### src/rtl/serial_mod_pkg.sv
// Shared constants, state type and residue reduction
// for the serial divisibility checker.
package serial_mod_pkg;

    localparam int DIVISOR_MIN = 2;
    localparam int DIVISOR_MAX = 255;
    localparam int NCH_MAX     = 8;

    // Wide enough for any intermediate < 2*DIVISOR_MAX.
    localparam int XW = 9;

    typedef enum logic {
        ST_IDLE,
        ST_RUN
    } state_t;

    function automatic logic [XW-1:0] mod_reduce(
        input logic [XW-1:0] x,
        input logic [XW-1:0] d
    );
        return (x >= d) ? x - d : x;
    endfunction

endpackage

### src/rtl/serial_mod_lane.sv
// One channel: residue register and next-residue logic
// for either bit order.
module serial_mod_lane
    import serial_mod_pkg::*;
#(
    parameter int DIVISOR   = 5,
    parameter bit LSB_FIRST = 1'b0,
    parameter int RW        = 3
) (
    input  logic          clk,
    input  logic          rst,
    input  logic          clear,
    input  logic          accept,
    input  logic          restart,
    input  logic [RW-1:0] p,
    input  logic          b,
    output logic [RW-1:0] rem
);

    localparam logic [XW-1:0] D = XW'(DIVISOR);

    logic [XW-1:0] base;
    logic [XW-1:0] msb_sum;
    logic [XW-1:0] lsb_sum;
    logic [XW-1:0] nxt;
    logic          unused_hi;

    assign base    = restart ? '0 : XW'(rem);
    assign msb_sum = (base << 1) | XW'(b);
    // b*p reduces to masking p with the incoming bit.
    assign lsb_sum = base + XW'({RW{b}} & p);
    assign nxt     = mod_reduce(LSB_FIRST ? lsb_sum : msb_sum, D);

    assign unused_hi = ^nxt[XW-1:RW];

    always_ff @(posedge clk) begin
        if (rst) begin
            rem <= '0;
        end else if (clear) begin
            rem <= '0;
        end else if (accept) begin
            rem <= nxt[RW-1:0];
        end
    end

endmodule

### config.mk
export PLATFORM = asap7
export DESIGN_NAME = serial_mod_lane
export DESIGN_NICKNAME = d
export VERILOG_FILES = /design/src/rtl/serial_mod_pkg.sv /design/src/rtl/serial_mod_lane.sv
export SDC_FILE = /design/constraint.sdc
export NUM_CORES = 1
export LEC_CHECK = 0
export ABC_CLOCK_PERIOD_IN_PS = 390
export BUFFER_PORTS_ARGS = -buffer_cell BUFx2_ASAP7_75t_R
export CORE_AREA = 1.2 1.2 5.3 5.5
export CORNER = TC
export DETAILED_ROUTE_END_ITERATION = 12
export DIE_AREA = 0 0 6.5 6.7
export SYNTH_ARGS = -nofsm -noshare
export SYNTH_HDL_FRONTEND = slang
export SYNTH_SLANG_ARGS = --single-unit
### constraint.sdc
# times in ps, capacitances in fF
create_clock -name clk -period 390 [get_ports clk]
set_input_delay 78 -clock clk [delete_from_list [all_inputs] [get_ports clk]]
set_output_delay 78 -clock clk [all_outputs]
set_load 0.5 [all_outputs]
Word-level counts from Yosys, hierarchy flattened. Cells that the tools add are included.

Word-level logic and storage cells: 7. Register bits: 3. Input bits: 9. Output and inout port bits: 3.

Bitwise gates (word level): 1. $add $sub $neg: 1. Mux-type cells: 2. Magnitude comparators: 1. Reduce and logical (&&, ||, !) cells: 1.

Operators by type and width (count): 2-to-1 mux 3 bit (2); >= comparator 4 x 3 -> 1 bit (second input constant) (1); OR 4 x 1 -> 4 bit (1); subtractor 3 bit (second input constant) (1); OR reduction 2 bit (1).

Logic depth before layout (Yosys ltp). Gate-level depths: netlist of the first run.

Word-level depth: 4. Mapped depth: 4.

Worst setup path before layout of the first run. No wires, ideal clock.

Kind: input port to flip-flop. From: input port b. To: register rem[0]. Stages: 3. Setup time: 20.6 ps. Required time: 369.4 ps. Data arrival time: 161.8 ps. Path slack: 207.6 ps. Buffers on the path: 0. Cells stage by stage: OR4x1 -> OA211x2 -> AOI21x1.

Word-level cells in the longest chain between the ends: 3. Elaborated cells on any way between the ends: 4. Classes of those cells: add/sub: 1; order compare: 1; mux: 1; bitwise: 1.

Ends and longest elaborated chain: start: declaration (RTL line serial_mod_lane.sv:16) `input logic b,`; OR 4 x 1 -> 4 bit (*) (RTL line serial_mod_lane.sv:29) `assign msb_sum = (base << 1) | XW'(b);`; >= comparator 4 x 3 -> 1 bit / subtractor 3 bit (equally long branches) (RTL line serial_mod_pkg.sv:21) `return (x >= d) ? x - d : x;`; 2-to-1 mux 3 bit (*) (RTL line serial_mod_pkg.sv:21); end signal: assignment (RTL line serial_mod_lane.sv:42) `rem <= nxt[RW-1:0];`; end: declaration (RTL line serial_mod_lane.sv:17) `output logic [RW-1:0] rem`.

Every way passes the cells marked *; elsewhere a longest branch is shown, timed or not. A chain may end at the register's enable or synchronous reset.

Worst setup path after layout of the first run.
From: register rem[1]. To: output port rem[1].

No word-level cell between the ends.

==> flow_summary.toml, run 1 <==
[route]
drc_errors = 0
dr.first_iter.drc_count = 0
routed_wl_um = 65
wl_per_cell_um = 0.9559
firstDrtPassIters = 1
antenna_left = 0
vias = 287
viasPerCell = 4.221

[global_route]
grtUsageTotal_pct = 2.135
grt_pass1_vias = 292
grt_pass1_wl_um = 112
gr-total-overflow = 0
grt_max_degree = 8

[setup_path]
required_ps = 312
crit_path_start_kind = "flip-flop"
worstSetupPathType = "reg2out"
cp_max_fo = 6
cp_data_arrival_time_ps = 150
endpoint_kind = "output port"

[hold_path]
hold_class = "in2reg"

[power]
power_leakage_uw = 0.003445
p_total_uw = 29.71
power_switching_uw = 7.608
combPwrFrac_pct = 15.5
p_per_area_mw_per_mm2 = 5975
ir_worst_vdd_v = 0.001251
switching_share_pct = 25.61
power.internal_uw = 22.10
pwr-share-clk_pct = 51.0
power_frac_seq_pct = 33.5

[layout]
reg_top3 = "rem: 3 flops"
final_common_cell = "BUFx2"
final_cell_mix = "BUFx2, INVx1, AOI21x1, OR3x1, DFFHQNx1"
top_register = "rem"
final_cell_area_um2 = 4.972
synthToLayoutAreaGrowth_pct = 47.62
nets = 48
n_antenna_cell = 0
drive_above_1_share_pct = 52.63
largest_reg_flops = 3

[timing]
setup_violations = 0
maxSlewViolCount = 0
fin_crit_sh_pct = 58.40
worst_slew_pin_slew_ps = 61.56
slew-limit-headroom_pct = 80.76
clock_skew_ps = 1.065
finalCriticalPeriod_ps = 227.8
finalHoldViolations = 0
tns_ps = 0
fmax_mhz = 4390
grt_setup_unrepaired = "false"

[clocking]
cts_sinks = 3
cts_buffer_depth = 2
htree_levels = 1
cts_root_buffer = "BUFx2"
cts_tree = "done"
cts_hold_buf = 0
clk_pin_slew_ps = 10
post_cts_resized = 0
cts_setup_buffers = 0
insertion_delay_ps = 34
cts_made_buffers = 3

[floorplanning]
core-area_um2 = 16.40
dieArea_um2 = 43.55
row_count = 15
die_h_um = 6.700
io_pins = 12
initial_core_util_pct = 20.53
die_w_um = 6.500

[placement]
hpwl_um = 54.90
io_buffers = 8
place.gp.congestion = 0.4460
place_area_um2 = 4.680

[synth]
syn_inst = 27
synthTopCellsByArea = "DFFHQNx1, AOI21x1, OR3x1"
avgSynthCellArea_um2 = 0.1247
synth_top_area_share_pct = 25.97
ys_types = 16
synth_largest_area_cell = "DFFHQNx1"
yosysWarnings = 1
ys_seq_elements = 3
synth-seq-area-share_pct = 25.97
syn-num-nets = 36
syn_area_um2 = 3.368

[run]
drv_cap = 0

[status]
status = "finished, final reports clean"
-- synthesized netlist by cell type --
master and n:
INVx1 4, AOI21x1 3, DFFHQNx1 3, OR3x1 3, AND2x2 2, OR2x2 2, AO21x1 1, AO221x1 1
AOI221x1 1, BUFx6f 1, INVx2 1, OA211x2 1, OA31x2 1, OAI22x1 1, OR4x1 1, OR5x2 1
-- area by class of cell --
cell class,count,area [µm²]
sequential,3,0.8748
fill,79,11.43
tap,30,0.8748
timing repair buffer,8,0.5832
inverter,5,0.2333
clock buffer,4,0.2916
multi-input combinational,18,2.114
-- cells by family (layout without fill, tap and decap cells) --
group | count (synthesis) | in the layout | synth area share [%]
compound gates | 9 | 9 | 37.66
simple gates | 9 | 9 | 25.11
flops | 3 | 3 | 25.97
buf+inv | 6 | 17 | 11.26
-- worst paths after layout --
| kind | startpoint | endpoint | slack (ps) | cells past startpoint |
|---|---|---|---|---|
| min reg2reg | rem[0]$_SDFFE_PP0P_ | rem[0]$_SDFFE_PP0P_ | 82 | 2 |
| min | accept | rem[0]$_SDFFE_PP0P_ | 63 | 2 |
| max | rem[1]$_SDFFE_PP0P_ | rem[1] | 162 | 2 |
| max reg2reg | rem[1]$_SDFFE_PP0P_ | rem[0]$_SDFFE_PP0P_ | 210 | 3 |
-- worst max-delay path, cell delays in order, from the launching register on --
cell      delay (ps)
DFFHQNx1          74
INVx1             19
BUFx2             23
-- power by group through the flow --
stage	clock network, µW	logic [µW]	registers (µW)
after floorplan	0	2.98	9.95
after global placement	0	4.61	10.2
after detailed placement	0	4.64	10.1
after CTS	15.4	4.64	9.96
after global routing	16.2	4.92	9.98
final	15.1	4.60	9.96
-- layer usage --
metal	global-route usage, %	wire (µm)
M7	0	0
M6	0	0
M5	2.263	6
M4	1.067	7
M3	3.354	26
M2	4.099	25
-- through the flow --
stage	utilization [%]	cells	hold WS [ps]	setup WS, ps
global route	30.31	68	63.21	153.1
floorplan	-	27	72.63	207.6
CTS	30.31	68	62.32	160.8
detailed placement	28.53	64	81.05	178.0
finish	30.31	68	63.03	162.2
global placement	28.53	64	82.30	178.9
(Power assumes the default switching activity.)
==> run 2, diff against run 1 <==
- ABC_AREA: default -> 1
- ABC_CLOCK_PERIOD_IN_PS: 390 -> 215
- clock period: 390 -> 215 ps (I/O delays scaled with it)
==> run 2 against run 1 <==
Clock power is 79% higher. Largest power group unchanged. Count of clock-buffer cells in the layout did not move. Highest routed layer unchanged. Power grew 86%. Worst setup slack worse by 130 ps. Global-route usage down 0.069 points.
==> flow_summary.toml, run 2 <==
[setup_path]
worstSetupPathType = "reg2out"
worstSetupStartpoint = "rem[0]$_SDFFE_PP0P_"
max_stage_delay_ps = 62
worst_path_max_delay_cell = "DFFHQNx1"
r2r_slack_ps = 60
r2r-end = "rem[0]$_SDFFE_PP0P_"
timing.rr.start = "rem[1]$_SDFFE_PP0P_"
crit_buf_inv = 2
path_cells = "INVx2 -> BUFx2"
required_ps = 172
r2r.worst_path.cells = 5
cp_max_fo = 3
cp_data_arrival_time_ps = 136
endpoint_kind = "output port"
crit_family = "flip-flops"
crit_path_start_kind = "flip-flop"

[route]
drc_errors = 0
wl_m2_um = 21
routed_wl_um = 60
viasPerCell = 3.893
firstDrtPassIters = 2
wl_m4_um = 7
dr.first_iter.drc_count = 4
wl_per_cell_um = 0.8000
antenna_left = 0
vias = 292
m3_length_um = 24

[floorplanning]
io_pins = 12
dieArea_um2 = 43.55
row_count = 15
core-area_um2 = 16.40
die_h_um = 6.700
die_w_um = 6.500
initial_core_util_pct = 20.89

[layout]
n_antenna_cell = 0
fin_cells = 75
reg_top3 = "rem: 3 flops"
largest_reg_flops = 3
final_common_cell = "BUFx2"
nets = 55
drive_above_1_share_pct = 35.56
synthToLayoutAreaGrowth_pct = 51.08
top_register = "rem"
final_cell_mix = "BUFx2, INVx1, AOI21x1, NAND2x1, AO21x1"

[hold_path]
hold_class = "in2reg"
worstHoldStart = "accept"
min_to = "rem[2]$_SDFFE_PP0P_"
hold_depth = 2

[global_route]
grt_pass1_wl_um = 111
grt_pass1_vias = 333
grt_max_degree = 5
gr-total-overflow = 0
grtUsageTotal_pct = 2.067

[placement]
hpwl_um = 53.60
io_buffers = 8
place.gp.congestion = 0.4490
dp.cells = 71

[clocking]
insertion_delay_ps = 34
clk_pin_slew_ps = 9
htree_levels = 1
cts_tree = "done"
cts_hold_buf = 0
cts_buffer_depth = 2
cts_setup_buffers = 0
cts_made_buffers = 3
post_cts_resized = 0
cts_root_buffer = "BUFx2"
cts_sinks = 3

[synth]
syn_area_um2 = 3.426
synth-async-reset-ratio_pct = 0
synth_largest_area_cell = "DFFHQNx1"
syn-num-nets = 42
yosysWarnings = 1
ys_seq_elements = 3
synth.most_common_cell = "INVx1"
avgSynthCellArea_um2 = 0.1038
synthTopCellsByArea = "DFFHQNx1, AOI21x1, AO21x1"
synthTopCellsByCount = "INVx1, AOI21x1, AO21x1, NAND2x1"
synth_top_area_share_pct = 25.53
ys_types = 11
synth-seq-area-share_pct = 25.53
synth-main-ff-cell = "DFFHQNx1"
syn_inst = 33

[power]
p_per_area_mw_per_mm2 = 10670
ir_worst_vdd_v = 0.001058
power_leakage_uw = 0.003813

[timing]
fin_crit_sh_pct = 83.31
slew-limit-headroom_pct = 87.20
finalHoldViolations = 0
worst_slew_pin_slew_ps = 40.95
grt_setup_unrepaired = "false"
tns_ps = 0
finalCriticalPeriod_ps = 179.1
maxSlewViolCount = 0
fmax_mhz = 5583
setup_violations = 0
clock_skew_ps = 1.166

[status]
status = "finished, final reports clean"

[run]
drv_cap = 0
[run 2: cell types whose count changed in the layout (fill, tap and decap cells not counted), moves of 2 or more]
cell     change
AND2x2       -2
AO21x1       +3
AOI21x1      +3
INVx1        +3
NAND2x1      +4
NOR2x1       +2
OAI21x1      +3
OR3x1        -3
[run 2: logic make-up (layout without fill, tap and decap cells)]
group                  after synthesis  after routing  synth area share [%]
AND/OR/NAND/NOR                      7              7                 17.87
flip-flops                           3              3                 25.53
AO/OA/AOI/OAI                       14             14                 43.83
buffers and inverters                9             21                 12.77
[run 2: layer usage]
| layer | vias to the layer above | GRT usage, % | part of all wire [%] |
|---|---|---|---|
| M1 | 127 | - | - |
| M2 | 146 | 3.498 | 35 |
| M3 | 12 | 3.582 | 40 |
| M4 | 7 | 1.455 | 12 |
| M5 | 0 | 1.852 | 10 |
| M6 | 0 | 0 | 0 |
| M7 | - | 0 | 0 |
[run 2: power breakdown]
part / internal (µW) / total [µW] / switching [µW]
Sequential: 17.5 / 18.1 / 0.645
Clock: 18.5 / 27.1 / 8.55
Combinational: 4.31 / 10.0 / 5.73
Total: 40.3 / 55.2 / 14.9
[run 2: per-stage QoR]
stage	instance area (µm²)	util [%]	hold WS [ps]	total power, µW	setup slack [ps]
5_1_grt	5.176	31.56	23.62	57.90	30.10
2_1_floorplan	3.426	-	39.47	24.81	62.26
4_1_cts	5.176	31.56	24.46	55.45	35.42
3_5_place_dp	4.884	29.78	61.29	28.61	45.43
3_3_place_gp	4.884	29.78	61.10	28.55	45.69
6_report	5.176	31.56	24.18	55.25	35.89
[run 2: worst max-delay path by stage]
stage	cells past startpoint	to
finish	2	rem[0]
global route	2	rem[0]
CTS	2	rem[0]
detailed placement	6	rem[1]$_SDFFE_PP0P_
global placement	6	rem[1]$_SDFFE_PP0P_
floorplan	5	rem[0]$_SDFFE_PP0P_
[run 2: layout make-up]
class                           count  area, µm²
Clock buffer                        4     0.2916
Fill cell                          97      11.23
Inverter                            9     0.4374
Multi-Input combinational cell     21      2.114
Sequential cell                     3     0.8748
Tap cell                           30     0.8748
Timing Repair Buffer                8     0.5832
==> run 3, diff against run 2 <==
- ABC_CLOCK_PERIOD_IN_PS: 215 -> 150
- clock period: 215 -> 150 ps (I/O delays scaled with it)
==> run 3 against run 2 <==
The flow now finishes with violations (negative setup slack). Clock skew is essentially flat. Non-clock buffer count grew 7. Die area is the same. Largest power group unchanged. Highest routed layer unchanged.
==> flow_summary.toml, run 3 (synthesis results as in run 2) <==
[global_route]
grt_max_degree = 5
grt_pass1_vias = 364
grt_pass1_wl_um = 119
grtUsageTotal_pct = 2.151
gr-total-overflow = 0

[layout]
largest_reg_flops = 3
multiInputGateArea_um2 = 2.114
reg_top3 = "rem: 3 flops"
regArea_um2 = 0.8748
drive_above_1_share_pct = 50.00
n_antenna_cell = 0
top_register = "rem"
nets = 62
synthToLayoutAreaGrowth_pct = 71.50
fin_cells = 82
final_common_cell = "BUFx3"
fillCellCount = 96
final_cell_mix = "BUFx3, BUFx2, AOI21x1"

[clocking]
cts_made_buffers = 3
cts_tree = "done"
cts_buffer_depth = 2
cts_hold_buf = 0
cts_sinks = 3
clk_pin_slew_ps = 9
cts_root_buffer = "BUFx2"
insertion_delay_ps = 34
htree_levels = 1

[setup_path]
endpoint_kind = "output port"
crit_family = "flip-flops"
max_stage_delay_ps = 57
timing.rr.start = "rem[0]$_SDFFE_PP0P_"
worstSetupPathType = "reg2out"
r2r-end = "rem[2]$_SDFFE_PP0P_"
path_common_cell = "BUFx3"
required_ps = 120
worst_path_max_delay_cell = "DFFHQNx1"
r2r.worst_path.cells = 5
crit_buf_inv = 3
cp_data_arrival_time_ps = 137
crit_path_start_kind = "flip-flop"
cp_max_fo = 2
r2r_slack_ps = -15
path_cells = "INVx2 -> BUFx3 -> BUFx3"
worstSetupStartpoint = "rem[0]$_SDFFE_PP0P_"

[floorplanning]
initial_core_util_pct = 20.89
row_count = 15
dieArea_um2 = 43.55
core-area_um2 = 16.40
die_h_um = 6.700
die_w_um = 6.500
io_pins = 12

[timing]
grt_setup_unrepaired = "true"
slew-limit-headroom_pct = 87.53
fin_crit_sh_pct = 111.3
setup_ws_ps = -16.94
worst_slew_pin_slew_ps = 39.91
fmax_mhz = 5990
maxSlewViolCount = 0
setup_violations = 6
clock_skew_ps = 1.153
finalHoldViolations = 0
timing.hold.ws_ps = 10.99
finalCriticalPeriod_ps = 166.9

[power]
ir_worst_vdd_v = 0.001693
power_leakage_uw = 0.005263
p_total_uw = 82.90
p_per_area_mw_per_mm2 = 14110

[hold_path]
worstHoldStart = "accept"
min_to = "rem[2]$_SDFFE_PP0P_"
hold_depth = 2
hold_class = "in2reg"

[route]
routed_wl_um = 64
firstDrtPassIters = 1
dr.first_iter.drc_count = 0
vias = 324
wl_per_cell_um = 0.7805
drc_errors = 0
antenna_left = 0
viasPerCell = 3.951

[placement]
post-place-ws_ps = -5.277
dp.cells = 75
io_buffers = 8
place.gp.congestion = 0.4474
hpwl_um = 54.30

[run]
drv_cap = 0

[status]
violations = "negative setup slack"
status = "complete, but fails checks"
==> run 3: changes by cell type in the layout (fill, tap and decap cells not counted), sizes merged <==
cell  delta
BUF      +7
==> run 3: report_power, final <==
group / internal, µW / switching, µW / total [µW]
clock: 26.5 / 12.3 / 38.8
combinational: 9.08 / 9.32 / 18.4
sequential: 25.1 / 0.622 / 25.7
==> run 3: what timing repair did <==
item	CTS	global route
pin swaps	0	3
endpoints found under the hold margin	0	0
setup endpoints to repair	4	6
gates resized for setup	6	0
setup buffers	3	0
==> run 3: layout make-up <==
type	count	share of cell area, %
timing repair buffer	15	21.09
sequential	3	14.89
tap	30	14.89
clock buffer	4	4.963
inverter	9	8.189
multi-input combinational	21	35.98
==> run 3: how the worst max path moves through the flow <==
stage	endpoint	slack, ps	cells past startpoint
6_report	rem[0]	-17	3
5_1_grt	rem[2]$_SDFFE_PP0P_	-22	5
4_1_cts	rem[0]	-16	3
3_5_place_dp	rem[2]$_SDFFE_PP0P_	-5	4
3_3_place_gp	rem[2]$_SDFFE_PP0P_	-4	4
2_1_floorplan	rem[0]$_SDFFE_PP0P_	-1	5
==> run 3: per-stage QoR <==
| stage | area (µm²) | util, % | setup TNS, ps |
|---|---|---|---|
| CTS | 5.876 | 35.82 | -74.23 |
| global placement | 5.234 | 31.91 | -9.953 |
| floorplan | 3.426 | - | -1.614 |
| global route | 5.876 | 35.82 | -110.6 |
| finish | 5.876 | 35.82 | -76.99 |
| detailed placement | 5.234 | 31.91 | -13.12 |
==> run 3: layer usage <==
layer / vias to the layer above / share of wire (%) / wire [µm] / GRT usage [%]
M2: 164 / 34 / 22 / 3.660
M5: 0 / 13 / 8 / 2.058
M3: 13 / 42 / 27 / 3.887
M6: 0 / 0 / 0 / 0
M1: 141 / - / - / -
M7: - / 0 / 0 / 0
M4: 6 / 9.4 / 6 / 1.164
